<file path="src/rtl/keypad_pkg.sv">
// Shared types and constants for the 4x4 matrix keypad driver.
package keypad_pkg;

  localparam int unsigned ROWS   = 4;
  localparam int unsigned COLS   = 4;
  localparam int unsigned KEYS   = ROWS * COLS;
  localparam int unsigned IDX_W  = 4;
  localparam int unsigned CODE_W = 4;
  localparam int unsigned DATA_W = 16;
  localparam int unsigned PCNT_W = 8;

  localparam logic [1:0] ADDR_STATUS = 2'b00;
  localparam logic [1:0] ADDR_COUNT  = 2'b10;

  // Entry idx = row*4+col; layout 1 2 3 A / 4 5 6 B / 7 8 9 C / * 0 # D, with * = E and # = F.
  localparam logic [KEYS-1:0][CODE_W-1:0] KEYMAP = 64'hDF0E_C987_B654_A321;

  typedef enum logic [1:0] {
    FR_NONE  = 2'd0,
    FR_KEY   = 2'd1,
    FR_MULTI = 2'd2
  } frame_kind_e;

  typedef struct packed {
    frame_kind_e      kind;
    logic [IDX_W-1:0] idx;
  } frame_t;

  typedef enum logic [1:0] {
    ROW0 = 2'd0,
    ROW1 = 2'd1,
    ROW2 = 2'd2,
    ROW3 = 2'd3
  } row_state_e;

  typedef enum logic {
    DB_IDLE = 1'b0,
    DB_HELD = 1'b1
  } db_mode_e;

  // Classify one full scan of asserted key bits.
  function automatic frame_t classify(input logic [KEYS-1:0] hits);
    frame_t      f;
    int unsigned n;
    f.kind = FR_NONE;
    f.idx  = '0;
    n      = 0;
    for (int unsigned i = 0; i < KEYS; i++) begin
      if (hits[i]) begin
        n     = n + 1;
        f.idx = IDX_W'(i);
      end
    end
    if (n == 1) begin
      f.kind = FR_KEY;
    end else if (n > 1) begin
      f.kind = FR_MULTI;
    end
    return f;
  endfunction

endpackage

</file>
<file path="src/rtl/keypad_debouncer.sv">
// Frame-level debouncer: one accept pulse per stable press, re-armed only by a stable release.
module keypad_debouncer
  import keypad_pkg::*;
#(
  parameter int unsigned DEBOUNCE_SCANS = 4
) (
  input  logic             clk,
  input  logic             rst_n,
  input  logic             frame_done,
  input  frame_t           frame,
  output logic             accept,
  output logic [IDX_W-1:0] accept_idx
);

  localparam int unsigned       CNT_W   = 4;
  localparam logic [CNT_W-1:0]  CNT_MAX = CNT_W'(DEBOUNCE_SCANS);

  db_mode_e         mode_q, mode_d;
  frame_t           cand_q, cand_d;
  logic [CNT_W-1:0] cnt_q, cnt_d;
  logic             accept_q, accept_d;
  logic [IDX_W-1:0] idx_q, idx_d;

  always_ff @(posedge clk or negedge rst_n) begin
    if (!rst_n) begin
      mode_q   <= DB_IDLE;
      cand_q   <= '{kind: FR_NONE, idx: '0};
      cnt_q    <= '0;
      accept_q <= 1'b0;
      idx_q    <= '0;
    end else begin
      mode_q   <= mode_d;
      cand_q   <= cand_d;
      cnt_q    <= cnt_d;
      accept_q <= accept_d;
      idx_q    <= idx_d;
    end
  end

  always_comb begin
    mode_d   = mode_q;
    cand_d   = cand_q;
    cnt_d    = cnt_q;
    accept_d = 1'b0;
    idx_d    = idx_q;
    if (frame_done) begin
      if (frame == cand_q) begin
        if (cnt_q != CNT_MAX) cnt_d = cnt_q + CNT_W'(1);
      end else begin
        cand_d = frame;
        cnt_d  = CNT_W'(1);
      end
      // Key changes while held are ignored until a stable release.
      if (cnt_d == CNT_MAX) begin
        if (mode_q == DB_IDLE) begin
          if (cand_d.kind == FR_KEY) begin
            mode_d   = DB_HELD;
            accept_d = 1'b1;
            idx_d    = cand_d.idx;
          end
        end else if (cand_d.kind == FR_NONE) begin
          mode_d = DB_IDLE;
        end
      end
    end
  end

  assign accept     = accept_q;
  assign accept_idx = idx_q;

endmodule

</file>
<file path="src/rtl/keypad_driver.sv">
// Memory-mapped 4x4 keypad driver: row scan, column sync, debounce, latched key event and read mux.
module keypad_driver
  import keypad_pkg::*;
#(
  parameter int unsigned SCAN_DIVIDE    = 100000,
  parameter int unsigned DEBOUNCE_SCANS = 4
) (
  input  logic              iFpgaClock,
  input  logic              iCpuResetN,
  input  logic              iDoKeypadRead,
  input  logic [1:0]        iKeypadAddress,
  output logic [DATA_W-1:0] oKeypadDataToRead,
  output logic [ROWS-1:0]   oKeypadRow,
  input  logic [COLS-1:0]   iKeypadColumn,
  output logic              oKeyValid
);

  localparam int unsigned        DWELL_W    = $clog2(SCAN_DIVIDE);
  localparam logic [DWELL_W-1:0] DWELL_LAST = DWELL_W'(SCAN_DIVIDE - 1);

  logic [COLS-1:0]    col_meta_q, col_sync_q;
  row_state_e         state_q, state_d;
  logic [DWELL_W-1:0] dwell_q, dwell_d;
  logic [KEYS-1:0]    acc_q, acc_d;
  logic [ROWS-1:0]    row_q, row_d;
  logic [CODE_W-1:0]  keycode_q, keycode_d;
  logic               pending_q, pending_d;
  logic               overflow_q, overflow_d;
  logic [PCNT_W-1:0]  pcount_q, pcount_d;

  logic               frame_done_c;
  frame_t             frame_c;
  logic               accept;
  logic [IDX_W-1:0]   accept_idx;
  logic               rd_clr_c;

  always_ff @(posedge iFpgaClock or negedge iCpuResetN) begin
    if (!iCpuResetN) begin
      col_meta_q <= '1;
      col_sync_q <= '1;
      state_q    <= ROW0;
      dwell_q    <= '0;
      acc_q      <= '0;
      row_q      <= 4'b1110;
      keycode_q  <= '0;
      pending_q  <= 1'b0;
      overflow_q <= 1'b0;
      pcount_q   <= '0;
    end else begin
      col_meta_q <= iKeypadColumn;
      col_sync_q <= col_meta_q;
      state_q    <= state_d;
      dwell_q    <= dwell_d;
      acc_q      <= acc_d;
      row_q      <= row_d;
      keycode_q  <= keycode_d;
      pending_q  <= pending_d;
      overflow_q <= overflow_d;
      pcount_q   <= pcount_d;
    end
  end

  // Row scan: sample columns on the last dwell cycle, classify after ROW3.
  always_comb begin
    state_d      = state_q;
    dwell_d      = dwell_q + DWELL_W'(1);
    acc_d        = acc_q;
    frame_done_c = 1'b0;
    if (dwell_q == DWELL_LAST) begin
      dwell_d = '0;
      acc_d[{state_q, 2'b00} +: COLS] = ~col_sync_q;
      case (state_q)
        ROW0:    state_d = ROW1;
        ROW1:    state_d = ROW2;
        ROW2:    state_d = ROW3;
        default: begin
          state_d      = ROW0;
          frame_done_c = 1'b1;
        end
      endcase
    end
    row_d          = '1;
    row_d[state_d] = 1'b0;
    frame_c        = classify(acc_d);
    // Two or more keys may be ghost images, so they read as no key.
    if (frame_c.kind == FR_MULTI) begin
      frame_c.kind = FR_NONE;
      frame_c.idx  = '0;
    end
  end

  keypad_debouncer #(
    .DEBOUNCE_SCANS(DEBOUNCE_SCANS)
  ) u_debouncer (
    .clk        (iFpgaClock),
    .rst_n      (iCpuResetN),
    .frame_done (frame_done_c),
    .frame      (frame_c),
    .accept     (accept),
    .accept_idx (accept_idx)
  );

  assign rd_clr_c = iDoKeypadRead && (iKeypadAddress == ADDR_STATUS);

  // Event registers; a new accept overrides a clearing read on the same edge.
  always_comb begin
    keycode_d  = keycode_q;
    pending_d  = pending_q;
    overflow_d = overflow_q;
    pcount_d   = pcount_q;
    if (rd_clr_c) begin
      pending_d  = 1'b0;
      overflow_d = 1'b0;
    end
    if (accept) begin
      keycode_d  = KEYMAP[accept_idx];
      pcount_d   = pcount_q + PCNT_W'(1);
      overflow_d = !rd_clr_c && (overflow_q || pending_q);
      pending_d  = 1'b1;
    end
  end

  always_comb begin
    case (iKeypadAddress)
      ADDR_STATUS: oKeypadDataToRead = {overflow_q, 10'b0, pending_q, keycode_q};
      ADDR_COUNT:  oKeypadDataToRead = {8'b0, pcount_q};
      default:     oKeypadDataToRead = '0;
    endcase
  end

  assign oKeypadRow = row_q;
  assign oKeyValid  = pending_q;

endmodule

</file>
<file path="config.mk">
export PLATFORM = asap7
export DESIGN_NAME = keypad_driver
export DESIGN_NICKNAME = d
export VERILOG_FILES = /design/src/rtl/keypad_pkg.sv /design/src/rtl/keypad_debouncer.sv /design/src/rtl/keypad_driver.sv
export SDC_FILE = /design/constraint.sdc
export NUM_CORES = 1
export LEC_CHECK = 0
export ABC_AREA = 1
export CAP_MARGIN = 40
export CORE_ASPECT_RATIO = 2
export CORE_MARGIN = 1
export CORE_UTILIZATION = 60
export CORNER = TC
export CTS_CLUSTER_SIZE = 30
export DETAILED_ROUTE_END_ITERATION = 10
export DONT_BUFFER_PORTS = 1
export GPL_TIMING_DRIVEN = 0
export MAX_ROUTING_LAYER = M5
export PLACE_DENSITY = 0.78
export SLEW_MARGIN = 20
export SYNTH_ARGS = -nofsm -noshare
export SYNTH_HDL_FRONTEND = slang
export SYNTH_SLANG_ARGS = --single-unit
export TNS_END_PERCENT = 5
</file>
<file path="constraint.sdc">
# times in ps, capacitances in fF
create_clock -name iFpgaClock -period 2650 [get_ports iFpgaClock]
set_input_delay 132.5 -clock iFpgaClock [delete_from_list [all_inputs] [get_ports iFpgaClock]]
set_output_delay 132.5 -clock iFpgaClock [all_outputs]
set_load 2 [all_outputs]
</file>
==> results.md, run 1 <==
- Status: finished clean
- Hold slack: ~40 ps
- R2R Path End: u_debouncer.accept_idx[3]
- Routed length per instance: ~1.5 um
- Boundary Pins: 30
- H-tree depth: 3
- Post-layout util: 0.680
- R2R Path Start: dwell_q[7]
- CTS tree: built
- RSZ-0062 raised after global routing: no
- Final setup skew: between 4 and 5 ps
- Synth-to-Final Area Change: 10.9%
- CTS Hold Buffers Added: 0
- Fmax: slightly below 0.9 GHz
- Global-route wire length before repair: 2.06 mm
- FF/Latch Area: 28.8 um2
- Via Count: roughly 4800
- I/O Buffers: 0
- CP Max Fanout: 6
- Fin nets: 689
- Vias per std cell: about 6.0
- Commonest non-fill, non-tap cell in the layout: INVx1
- Layout filler cell count: 710
- Lkg Pwr: approximately 73 nW
- Vias in the first global route: ~4800
- Largest net degree at the start of global routing: 77
- Area after DPL: ~85 um2
- Slowest CP cell: FAx1
- Crit end category: flip-flop
- Clock sink count: 76
- Max-cap violations: 0
- GRT Total Usage: 0.114
- Num CTS Buffers: 9
- Drt drc: 0
- Worst-Skew Late Latency: roughly 64 ps
- Register area share after synthesis: 0.367
- Final setup violation count: 0
- R2R cell count: 32
- Primary FF master, synth: DFFASRHQNx1
- Min Clock Period, post-route: approximately 1100 ps
- Area of the multi-input gates: 42.4 um2
- Avg Inst Size Synth: between 0.1 and 0.15 um2
- Worst slew pin tran: ~130 ps
- Fraction of registers with async set/reset: 1.00
- Finished Cell Area: 87.1 um2
- Rows: just under 60
- Chip height: 18.2 um
- Yosys cell types: between 40 and 50
- Synth top area share: 0.367
- Final Cycle Share: 0.424
- R2R setup slack: roughly 1500 ps
- Synth area leader: DFFASRHQNx1
- Top post-synthesis cells by area: DFFASRHQNx1 37%, OAI21x1 8.2%, NOR2x1 5.9%
- Crit-path most repeated cell: INVx1
- Setup bufs post-CTS: 0
- Share of layout cells above drive strength 1: 0.216
- Max Slew Vio Count: 0
- Initial Util: 0.613
- Syn. warnings: 1
- CTS root buf: BUFx4
- Post-Syn Instances: slightly below 600
- Crit Path Category: flip-flop to flip-flop
- Most frequent cells in the layout: 92 x INVx1, 76 x DFFASRHQNx1, 76 x TIEHIx1
- Clk slew on worst S/H paths: ~26 ps
- Die Area: between 150 and 200 um2
- Max incr delay on CP: 109 ps
- Final Hold Fails: 0
- Core ar.: ~130 um2
- Drt initial violations: between 50 and 60
- Fin Setup TNS: 0 ps
- Die span in x: about 10 um
- Routability cong.: between 0.5 and 0.6
- Final wirelength: between 1 and 1.5 mm
- Yosys reg bits: 76
- HPWL after DPL: just over 1 mm
- Global route total overflow: 0
- Hold crit path type: primary input to asynchronous set/reset pin
- Antenna viol nets, final: 0
- VDD IR max: around 0.18 mV
- Pwr Total: 0.0000428 W
- Antenna diodes: 0
- Power density over the cells: between 400 and 500 nW/um2
- Slew margin rel.: 0.581
- DRT Pass-1 Iters: 3
- Critical Path Start Type: flip-flop
- CP arrival: approximately 1200 ps
- CTS max path bufs: 2
- CP required: approximately 2700 ps
- Post-Syn Area: 78.5 um2
- Post-CTS sizing: 0
-- flip-flops by register name, indices dropped and copies added (netlist names) --
signal / count
keycode_q: 4
u_debouncer.cnt_q: 4
u_debouncer.accept: 1
pcount_q: 8
u_debouncer.cand_q: 5
col_sync_q: 4
acc_q: 16
oKeypadRow: 4
u_debouncer.accept_idx: 4
col_meta_q: 4
u_debouncer.mode_q: 1
dwell_q: 17
overflow_q: 1
oKeyValid: 1
state_q: 2
-- synth_stat cells (4+ instances only) --
| master | instances |
|---|---|
| AND2x2 | 15 |
| AND3x1 | 19 |
| AO21x1 | 34 |
| AO22x1 | 6 |
| AOI21x1 | 37 |
| BUFx2 | 23 |
| BUFx3 | 4 |
| DFFASRHQNx1 | 76 |
| FAx1 | 5 |
| INVx1 | 92 |
| INVx2 | 6 |
| INVx3 | 4 |
| NAND2x1 | 37 |
| NAND2x2 | 10 |
| NAND3x1 | 14 |
| NOR2x1 | 53 |
| NOR2x2 | 13 |
| NOR3x1 | 5 |
| OA21x2 | 12 |
| OAI21x1 | 55 |
| OR3x1 | 10 |
| XNOR2x2 | 4 |
| XOR2x2 | 24 |
-- critical path, delay by kind of cell, from the launching register on --
kind,cells,cell delay (ps)
buf+inv,7,187
compound gates,6,123
flops,1,78
fa+ha+maj,4,350
xor+xnor,2,81
simple gates,13,278
-- routing by layer --
layer / vias to the layer above / global-route usage / share of wire / wire [um]
M2: 2675 / 0.150 / 0.30 / 361
M5: 0 / 0.0298 / 0.031 / 37
M6: 0 / - / 0 / 0
M1: 1921 / - / - / -
M4: 29 / 0.0142 / 0.043 / 52
M7: - / - / 0 / 0
M3: 135 / 0.221 / 0.63 / 759
-- cell type report --
type	instances	share of cell area
buffer	29	0.0266
clock buffer	11	0.0134
clock inverter	5	0.00502
inverter	104	0.0562
multi-input combinational	372	0.487
sequential	76	0.331
tap	118	0.0395
tie	83	0.0417
-- stage by stage --
| step | setup WS, ps | cells |
|---|---|---|
| detailed placement | 1523 | 782 |
| finish | 1528 | 798 |
| global placement | 1535 | 782 |
| CTS | 1523 | 798 |
| global route | 1472 | 798 |
| floorplan | 1614 | 664 |
-- logic make-up after synthesis --
kind of cell	count (synthesis)	synth area share
AO/OA/AOI/OAI	148	0.208
XOR/XNOR	29	0.0594
adder cells (fa/ha/maj)	6	0.0147
buffers and inverters	133	0.0919
flip-flops	76	0.367
other	2	0.00111
AND/OR/NAND/NOR	189	0.258
-- how the worst max path moves through the flow --
stage / from / end / slack (ps) / depth (start not counted)
CTS: dwell_q[7] / u_debouncer.accept_idx[3] / 1523 / 32
global route: dwell_q[7] / u_debouncer.accept_idx[3] / 1472 / 32
floorplan: dwell_q[7] / u_debouncer.accept_idx[0] / 1614 / 32
global placement: dwell_q[7] / u_debouncer.accept_idx[3] / 1535 / 32
detailed placement: dwell_q[7] / u_debouncer.accept_idx[3] / 1523 / 32
finish: dwell_q[7] / u_debouncer.accept_idx[3] / 1528 / 32
-- power by group --
| group | switching, W | internal, W | total, W |
|---|---|---|---|
| Clock | 0.0000124 | 0.00000867 | 0.0000211 |
| Sequential | 0.000000186 | 0.0000200 | 0.0000202 |
| Combinational | 0.00000117 | 0.000000234 | 0.00000146 |
| Total | 0.0000138 | 0.0000289 | 0.0000428 |
Power figures use the tool's default switching activity.
==> inputs of run 2 (changes only) <==
--- a/config.mk
+++ b/config.mk
@@ -5,11 +5,11 @@
 export SDC_FILE = /design/constraint.sdc
 export NUM_CORES = 1
 export LEC_CHECK = 0
-export ABC_AREA = 1
+export ABC_AREA = 0
 export CAP_MARGIN = 40
 export CORE_ASPECT_RATIO = 2
 export CORE_MARGIN = 1
-export CORE_UTILIZATION = 60
+export CORE_UTILIZATION = 57
 export CORNER = TC
 export CTS_CLUSTER_SIZE = 30
 export DETAILED_ROUTE_END_ITERATION = 10
==> constraint.sdc (replaced) <==
# times in ps, capacitances in fF
create_clock -name iFpgaClock -period 1030 [get_ports iFpgaClock]
set_input_delay 51.5 -clock iFpgaClock [delete_from_list [all_inputs] [get_ports iFpgaClock]]
set_output_delay 51.5 -clock iFpgaClock [all_outputs]
set_load 2 [all_outputs]
==> run 2 against run 1 <==
  * Non-clock buffer count is 36 higher
  * Sequential power grew to 2.6 times the previous value
  * Fmax up 10%
  * Power rose to 2.7 times the previous value
  * Largest power group unchanged
  * Sequential share of layout area rose by 2.5 points
==> results.md, run 2 <==
- Register with the most flip-flops: dwell_q
- GRT Total Usage: 0.113 (-0.000913)
- Pwr Total: 0.000117 W (+170%)
- Critical Path Start Type: flip-flop
- VDD IR max: 0.468 mV (+160%)
- R2R cell count: 29 (-9.4%)
- Post-layout util: 0.681 (+0.00158)
- Vias per std cell: 6.11 (+2.4%)
- Synth area leader: DFFASRHQNx1
- Vias in the first global route: 4319 (-9.4%)
- Routed length per instance: 1.63 um (+7.1%)
- Compound-cell area share of the yosys netlist: 0.191 (-0.0169)
- Chip height: 17.5 um (-3.6%)
- Area share of and/or/nand/nor cells after synthesis: 0.215 (-0.0430)
- CP Max Fanout: 6 (unchanged)
- Final Hold Fails: 0 (unchanged)
- Antenna viol nets, final: 0 (unchanged)
- Post-Syn Instances: 472 (-19%)
- Global route total overflow: 0 (unchanged)
- Min Clock Period, post-route: 1017 ps (-105 ps)
- Worst-Skew Late Latency: 64 ps (about the same)
- Post-Syn Area: 68.7 um2 (-12%)
- HPWL after DPL: 902 um (-10%)
- CP required: 1076 ps (-1620 ps)
- Via Count: 4414 (-7.3%)
- Hold crit path type: primary input to asynchronous set/reset pin
- CTS tree: built
- Synth top area share: 0.419 (+0.0522)
- Boundary Pins: 30 (unchanged)
- R2R setup slack: 13 ps (-1515 ps)
- Clock sink count: 76 (unchanged)
- Final Cycle Share: 0.988 (+0.564)
- Primary FF master, synth: DFFASRHQNx1
- Power density over the cells: 1440 nW/um2 (+190%)
- Slew margin rel.: 0.616 (+0.0357)
- CP arrival: 1063 ps (-105 ps)
- Initial Util: 0.578 (-0.0342)
- Largest regs: dwell_q (17), acc_q (16), pcount_q (8)
- Largest net degree at the start of global routing: 77 (unchanged)
- Global-route wire length before repair: 1.91 mm (-7.4%)
- Top post-synthesis cells by area: DFFASRHQNx1 42%, NAND2x1 5.9%, XOR2x2 4.0%
- Fin nets: 618 (-10%)
- Setup crit start: dwell_q[0]
- Lkg Pwr: 69.0 nW (-5.1%)
- Rows: 57 (-3.4%)
- Core ar.: 119 um2 (-7.3%)
- Routability cong.: 0.591 (-0.59%)
- Fraction of registers with async set/reset: 1.00 (unchanged)
- Top-count cell post-synth: DFFASRHQNx1
- Crit end category: flip-flop
- Final wirelength: 1.18 mm (-3.0%)
- Drt initial violations: 59 (+9.3%)
- Max Slew Vio Count: 0 (unchanged)
- Status: finished clean
- Max incr delay on CP: 77 ps (-32 ps)
- R2R Path Start: dwell_q[0]
- Final setup violation count: 0 (unchanged)
- Critical path capture point: u_debouncer.accept_idx[3]
- Die Area: 171 um2 (-6.7%)
- Antenna diodes: 0 (unchanged)
- Die span in x: 9.76 um (-3.2%)
- Clk slew on worst S/H paths: 24 ps (-2 ps)
- Xor/xnor cell area share of the yosys netlist: 0.0747 (+0.0152)
- Max-cap violations: 0 (unchanged)
- Num CTS Buffers: 9 (unchanged)
- Placed cells: 667 (-15%)
- I/O Buffers: 0 (unchanged)
- Synth-to-Final Area Change: 17.8%
- Main combinational cell family by area after synthesis: simple AND/OR/NAND/NOR gates
- Share of layout cells above drive strength 1: 0.323 (+0.107)
- Register area share after synthesis: 0.419 (+0.0522)
- Worst slew pin tran: 123 ps (-11.4 ps)
- Drt drc: 0 (unchanged)
- Yosys reg bits: 76 (unchanged)
- Avg Inst Size Synth: 0.146 um2 (+8.1%)
- Crit-path most repeated cell: FAx1
- CTS root buf: BUFx4
- Crit Path Category: flip-flop to flip-flop
- CTS max path bufs: 2 (unchanged)
- R2R Path End: u_debouncer.accept_idx[3]
- Number of flip-flops in the largest register: 17 (unchanged)
- DRT Pass-1 Iters: 4 (+1)
- RSZ-0062 raised after global routing: yes
- Yosys cell types: 45 (+4.7%)
- Top post-synthesis cells by count: 76 x DFFASRHQNx1, 60 x INVx1, 46 x NAND2x1
- Adder-Cell Fraction of Synth Area: 0.0263 (+0.0116)
- Slowest CP cell: DFFASRHQNx1
- Fmax: 0.983 GHz (+10%)
- Final setup skew: 4.38 ps (-0.605 ps)
- Syn. warnings: 1 (unchanged)
- H-tree depth: 3 (unchanged)
- Non-filler instance count after layout: 723 (-9.4%)
- Most frequent cells in the layout: 76 x DFFASRHQNx1, 76 x TIEHIx1, 60 x INVx1
run 2: critical path, delay by kind of cell, from the launching register on:
kind            cells  cell delay [ps]
simple gates        8              260
flops               1               77
compound gates      5              118
xor+xnor            5              170
fa+ha+maj           4              193
buf+inv             7              175
run 2: how the worst min path moves through the flow:
stage	startpoint	end	slack [ps]	cells after the start
after CTS	iKeypadColumn[3]	col_meta_q[3]	0.1	2
after global placement	iCpuResetN	pcount_q[7]	32	0
final	iCpuResetN	overflow_q	10	2
after global routing	iDoKeypadRead	oKeyValid	7	2
after floorplan	iCpuResetN	col_meta_q[0]	25	0
after detailed placement	iCpuResetN	overflow_q	32	0
run 2: report_power, final:
group | internal, W | switching (W)
combinational | 0.00000227 | 0.00000617
clock | 0.0000252 | 0.0000314
sequential | 0.0000515 | 0.000000129
total | 0.0000790 | 0.0000377
run 2: repair_timing:
action                     4_1_cts  5_1_grt
hold endpoints to repair        80        3
hold buffers                    11        3
setup buffers                   15       10
pin swaps                        7        9
setup endpoints to repair       15       10
gates cloned                     0        1
run 2: per-layer routing:
layer / wire length, um / vias up / share of wire / global-route usage
M5: 48 / 0 / 0.041 / 0.0341
M3: 751 / 139 / 0.64 / 0.226
M2: 332 / 2496 / 0.28 / 0.131
M4: 42 / 38 / 0.036 / 0.0208
M1: - / 1741 / - / -
M7: 0 / - / 0 / -
M6: 0 / 0 / 0 / -
run 2: metrics by stage:
stage          TNS [ps]  hold slack (ps)  setup slack (ps)  instance area (um2)
6_report              0             10.1              12.8                 80.9
5_1_grt           -78.7             6.55             -14.7                 80.9
4_1_cts               0            0.134            0.0115                 79.7
3_5_place_dp      -2793             32.3              -239                 75.7
3_3_place_gp      -2591             32.3              -225                 75.7
2_1_floorplan     -1337             24.8              -137                 72.4
run 2: area by class of cell:
type	count	area (um2)
fillers	627	37.9
multi-input cells	305	35.0
flip-flops and latches	76	28.8
tie cells	83	3.63
repair buffers	40	3.46
well taps	114	3.32
inverters	64	2.89
plain buffers	25	2.17
clock buffers	11	1.30
clock inverters	5	0.408
run 2: kinds of logic after synthesis:
family | count (synthesis)
xor+xnor | 32
other cells | 2
compound gates | 108
simple gates | 154
fa+ha+maj | 11
buf+inv | 89
flops | 76
==> inputs of run 3 (changes only) <==
--- a/config.mk
+++ b/config.mk
@@ -14,8 +14,8 @@
 export CTS_CLUSTER_SIZE = 30
 export DETAILED_ROUTE_END_ITERATION = 10
 export DONT_BUFFER_PORTS = 1
+export GPL_ROUTABILITY_DRIVEN = 1
 export GPL_TIMING_DRIVEN = 0
-export MAX_ROUTING_LAYER = M5
 export PLACE_DENSITY = 0.78
 export SLEW_MARGIN = 20
 export SYNTH_ARGS = -nofsm -noshare
==> run 3 against run 2 <==
  * Critical path type unchanged
  * Non-clock buffer count is the same
  * Routed wire length rose by 0.34%
  * Flip-flop and latch count did not move
  * Highest routed layer unchanged
  * Sequential power about the same
  * Core utilization unchanged
  * Worst setup slack improved by 1.7 ps
  * Sequential share of layout area is the same
  * Clock skew down 0.27 ps
  * Count of clock-buffer cells in the layout unchanged
  * Largest cell class unchanged
==> results.md, run 3 (synthesis results as in run 2) <==
- Status: finished clean
- Worst slew pin tran: 158 ps (+35.1 ps)
- Num CTS Buffers: 9 (unchanged)
- Worst Setup Slack, final: 14.5 ps (+1.70 ps)
- Synth-to-Final Area Change: 17.8% (unchanged)
- Layout filler cell count: 627 (unchanged)
- RSZ-0062 raised after global routing: yes
- Power density over the cells: 1440 nW/um2 (about the same)
- Finished Cell Area: 80.9 um2 (unchanged)
- Min Clock Period, post-route: 1016 ps (-1.70 ps)
- Largest net degree at the start of global routing: 77 (unchanged)
- Hold crit path type: primary input to asynchronous set/reset pin
- Final setup skew: 4.11 ps (-0.266 ps)
- Drt initial violations: 41 (-31%)
- H-tree depth: 3 (unchanged)
- Number of flip-flops in the largest register: 17 (unchanged)
- Chip height: 17.5 um (unchanged)
- Routability cong.: 0.538 (-8.9%)
- Slowest CP cell: DFFASRHQNx1
- Area after DPL: 75.7 um2 (unchanged)
- CTS root buf: BUFx4
- DRT Pass-1 Iters: 5 (+1)
- Largest regs: dwell_q (17), acc_q (16), pcount_q (8)
- Drt drc: 0 (unchanged)
- CTS max path bufs: 2 (unchanged)
- Placed cells: 667 (unchanged)
- Global route total overflow: 0 (unchanged)
- Max incr delay on CP: 77 ps (about the same)
- Crit-path most repeated cell: FAx1
- Lkg Pwr: 69.0 nW (unchanged)
- Vias per std cell: 6.14 (+0.52%)
- Die Area: 171 um2 (unchanged)
- Rows: 57 (unchanged)
- Vias in the first global route: 4338 (+0.44%)
- Final Hold Fails: 0 (unchanged)
- Clk slew on worst S/H paths: 24 ps (about the same)
- CP required: 1077 ps (about the same)
- CTS tree: built
- Clock sink count: 76 (unchanged)
- Worst-Skew Late Latency: 64 ps (about the same)
- R2R cell count: 29 (unchanged)
- Max-cap violations: 0 (unchanged)
- Critical path capture point: u_debouncer.accept_idx[3]
- Post-place setup slack: -239 ps (+0.0550 ps)
- Die span in x: 9.76 um (unchanged)
- Antenna viol nets, final: 0 (unchanged)
- Setup crit start: dwell_q[0]
- Non-filler instance count after layout: 723 (unchanged)
- Register with the most flip-flops: dwell_q
- Fin Setup TNS: 0 ps (unchanged)
- Fmax: 0.985 GHz (+0.17%)
- R2R Path End: u_debouncer.accept_idx[3]
- VDD IR max: 0.467 mV (about the same)
- Hold slack: 7.20 ps (-2.88 ps)
- Crit end category: flip-flop
- Core ar.: 119 um2 (unchanged)
- Global-route wire length before repair: 1.91 mm (+0.10%)
- Fin nets: 618 (unchanged)
- Routed length per instance: 1.63 um (+0.34%)
- GRT Total Usage: 0.0863 (-0.0266)
- HPWL after DPL: 902 um (unchanged)
- Antenna diodes: 0 (unchanged)
- Critical Path Start Type: flip-flop
- I/O Buffers: 0 (unchanged)
- Most frequent cells in the layout: 76 x DFFASRHQNx1, 76 x TIEHIx1, 60 x INVx1
- R2R setup slack: 14 ps (+2 ps)
- Final setup violation count: 0 (unchanged)
- Via Count: 4437 (+0.52%)
- R2R Path Start: dwell_q[0]
- Slew margin rel.: 0.507 (-0.110)
- Initial Util: 0.578 (unchanged)
- Max Slew Vio Count: 0 (unchanged)
- Final Cycle Share: 0.986 (-0.00165)
- Boundary Pins: 30 (unchanged)
- Share of layout cells above drive strength 1: 0.323 (unchanged)
- Crit Path Category: flip-flop to flip-flop
- CP arrival: 1062 ps (about the same)
- CP Max Fanout: 6 (unchanged)
- Final wirelength: 1.18 mm (+0.34%)
## run 3: cell counts in the layout (fill, tap and decap cells not counted)
No cell type changed its count.
## run 3: power breakdown
part | total [W] | switching (W) | internal [W] | leakage (nW)
combinational | 0.00000851 | 0.00000618 | 0.00000227 | 55.5
sequential | 0.0000517 | 0.000000129 | 0.0000515 | 11.4
clock | 0.0000565 | 0.0000313 | 0.0000252 | 2.08
total | 0.000117 | 0.0000376 | 0.0000790 | 69.0
## run 3: how the worst min path moves through the flow
stage	endpoint	cells after the start	start
global route	overflow_q	2	iCpuResetN
floorplan	col_meta_q[0]	0	iCpuResetN
global placement	pcount_q[7]	0	iCpuResetN
detailed placement	overflow_q	0	iCpuResetN
finish	overflow_q	2	iCpuResetN
CTS	col_meta_q[3]	2	iKeypadColumn[3]
## run 3: per-layer routing
| metal | routed length [um] | share of wire | track usage |
|---|---|---|---|
| M2 | 331 | 0.28 | 0.133 |
| M3 | 750 | 0.64 | 0.224 |
| M4 | 46 | 0.039 | 0.0210 |
| M5 | 51 | 0.043 | 0.0351 |
| M6 | 0 | 0 | 0 |
| M7 | 0 | 0 | 0 |
## run 3: final cells by class
| type | instances | area [um2] | share of cell area |
|---|---|---|---|
| Multi-Input combinational cell | 305 | 35.0 | 0.432 |
| Sequential cell | 76 | 28.8 | 0.356 |
| Tie cell | 83 | 3.63 | 0.0448 |
| Timing Repair Buffer | 40 | 3.46 | 0.0427 |
| Tap cell | 114 | 3.32 | 0.0411 |
| Inverter | 64 | 2.89 | 0.0357 |
| Buffer | 25 | 2.17 | 0.0268 |
| Clock buffer | 11 | 1.30 | 0.0160 |
| Clock inverter | 5 | 0.408 | 0.00504 |
## run 3: through the flow
stage                     power [W]  utilization
final                      0.000117        0.681
after floorplan           0.0000586            -
after detailed placement  0.0000590        0.637
after global placement    0.0000590        0.637
after global routing       0.000121        0.681
after CTS                  0.000117        0.670
## run 3: critical path: cells and delay by family (launching register included)
| family | cells | cell delay, ps |
|---|---|---|
| AO/OA/AOI/OAI | 6 | 145 |
| XOR/XNOR | 5 | 171 |
| adder cells (fa/ha/maj) | 4 | 193 |
| buffers and inverters | 7 | 175 |
| flip-flops | 1 | 77 |
| AND/OR/NAND/NOR | 7 | 232 |
## run 3: timing repair
action | CTS | global route
setup buffers | 15 | 10
setup endpoints to repair | 15 | 10
pin swaps | 7 | 9
hold buffers | 11 | 3
gates cloned | 0 | 1
endpoints found under the hold margin | 80 | 3
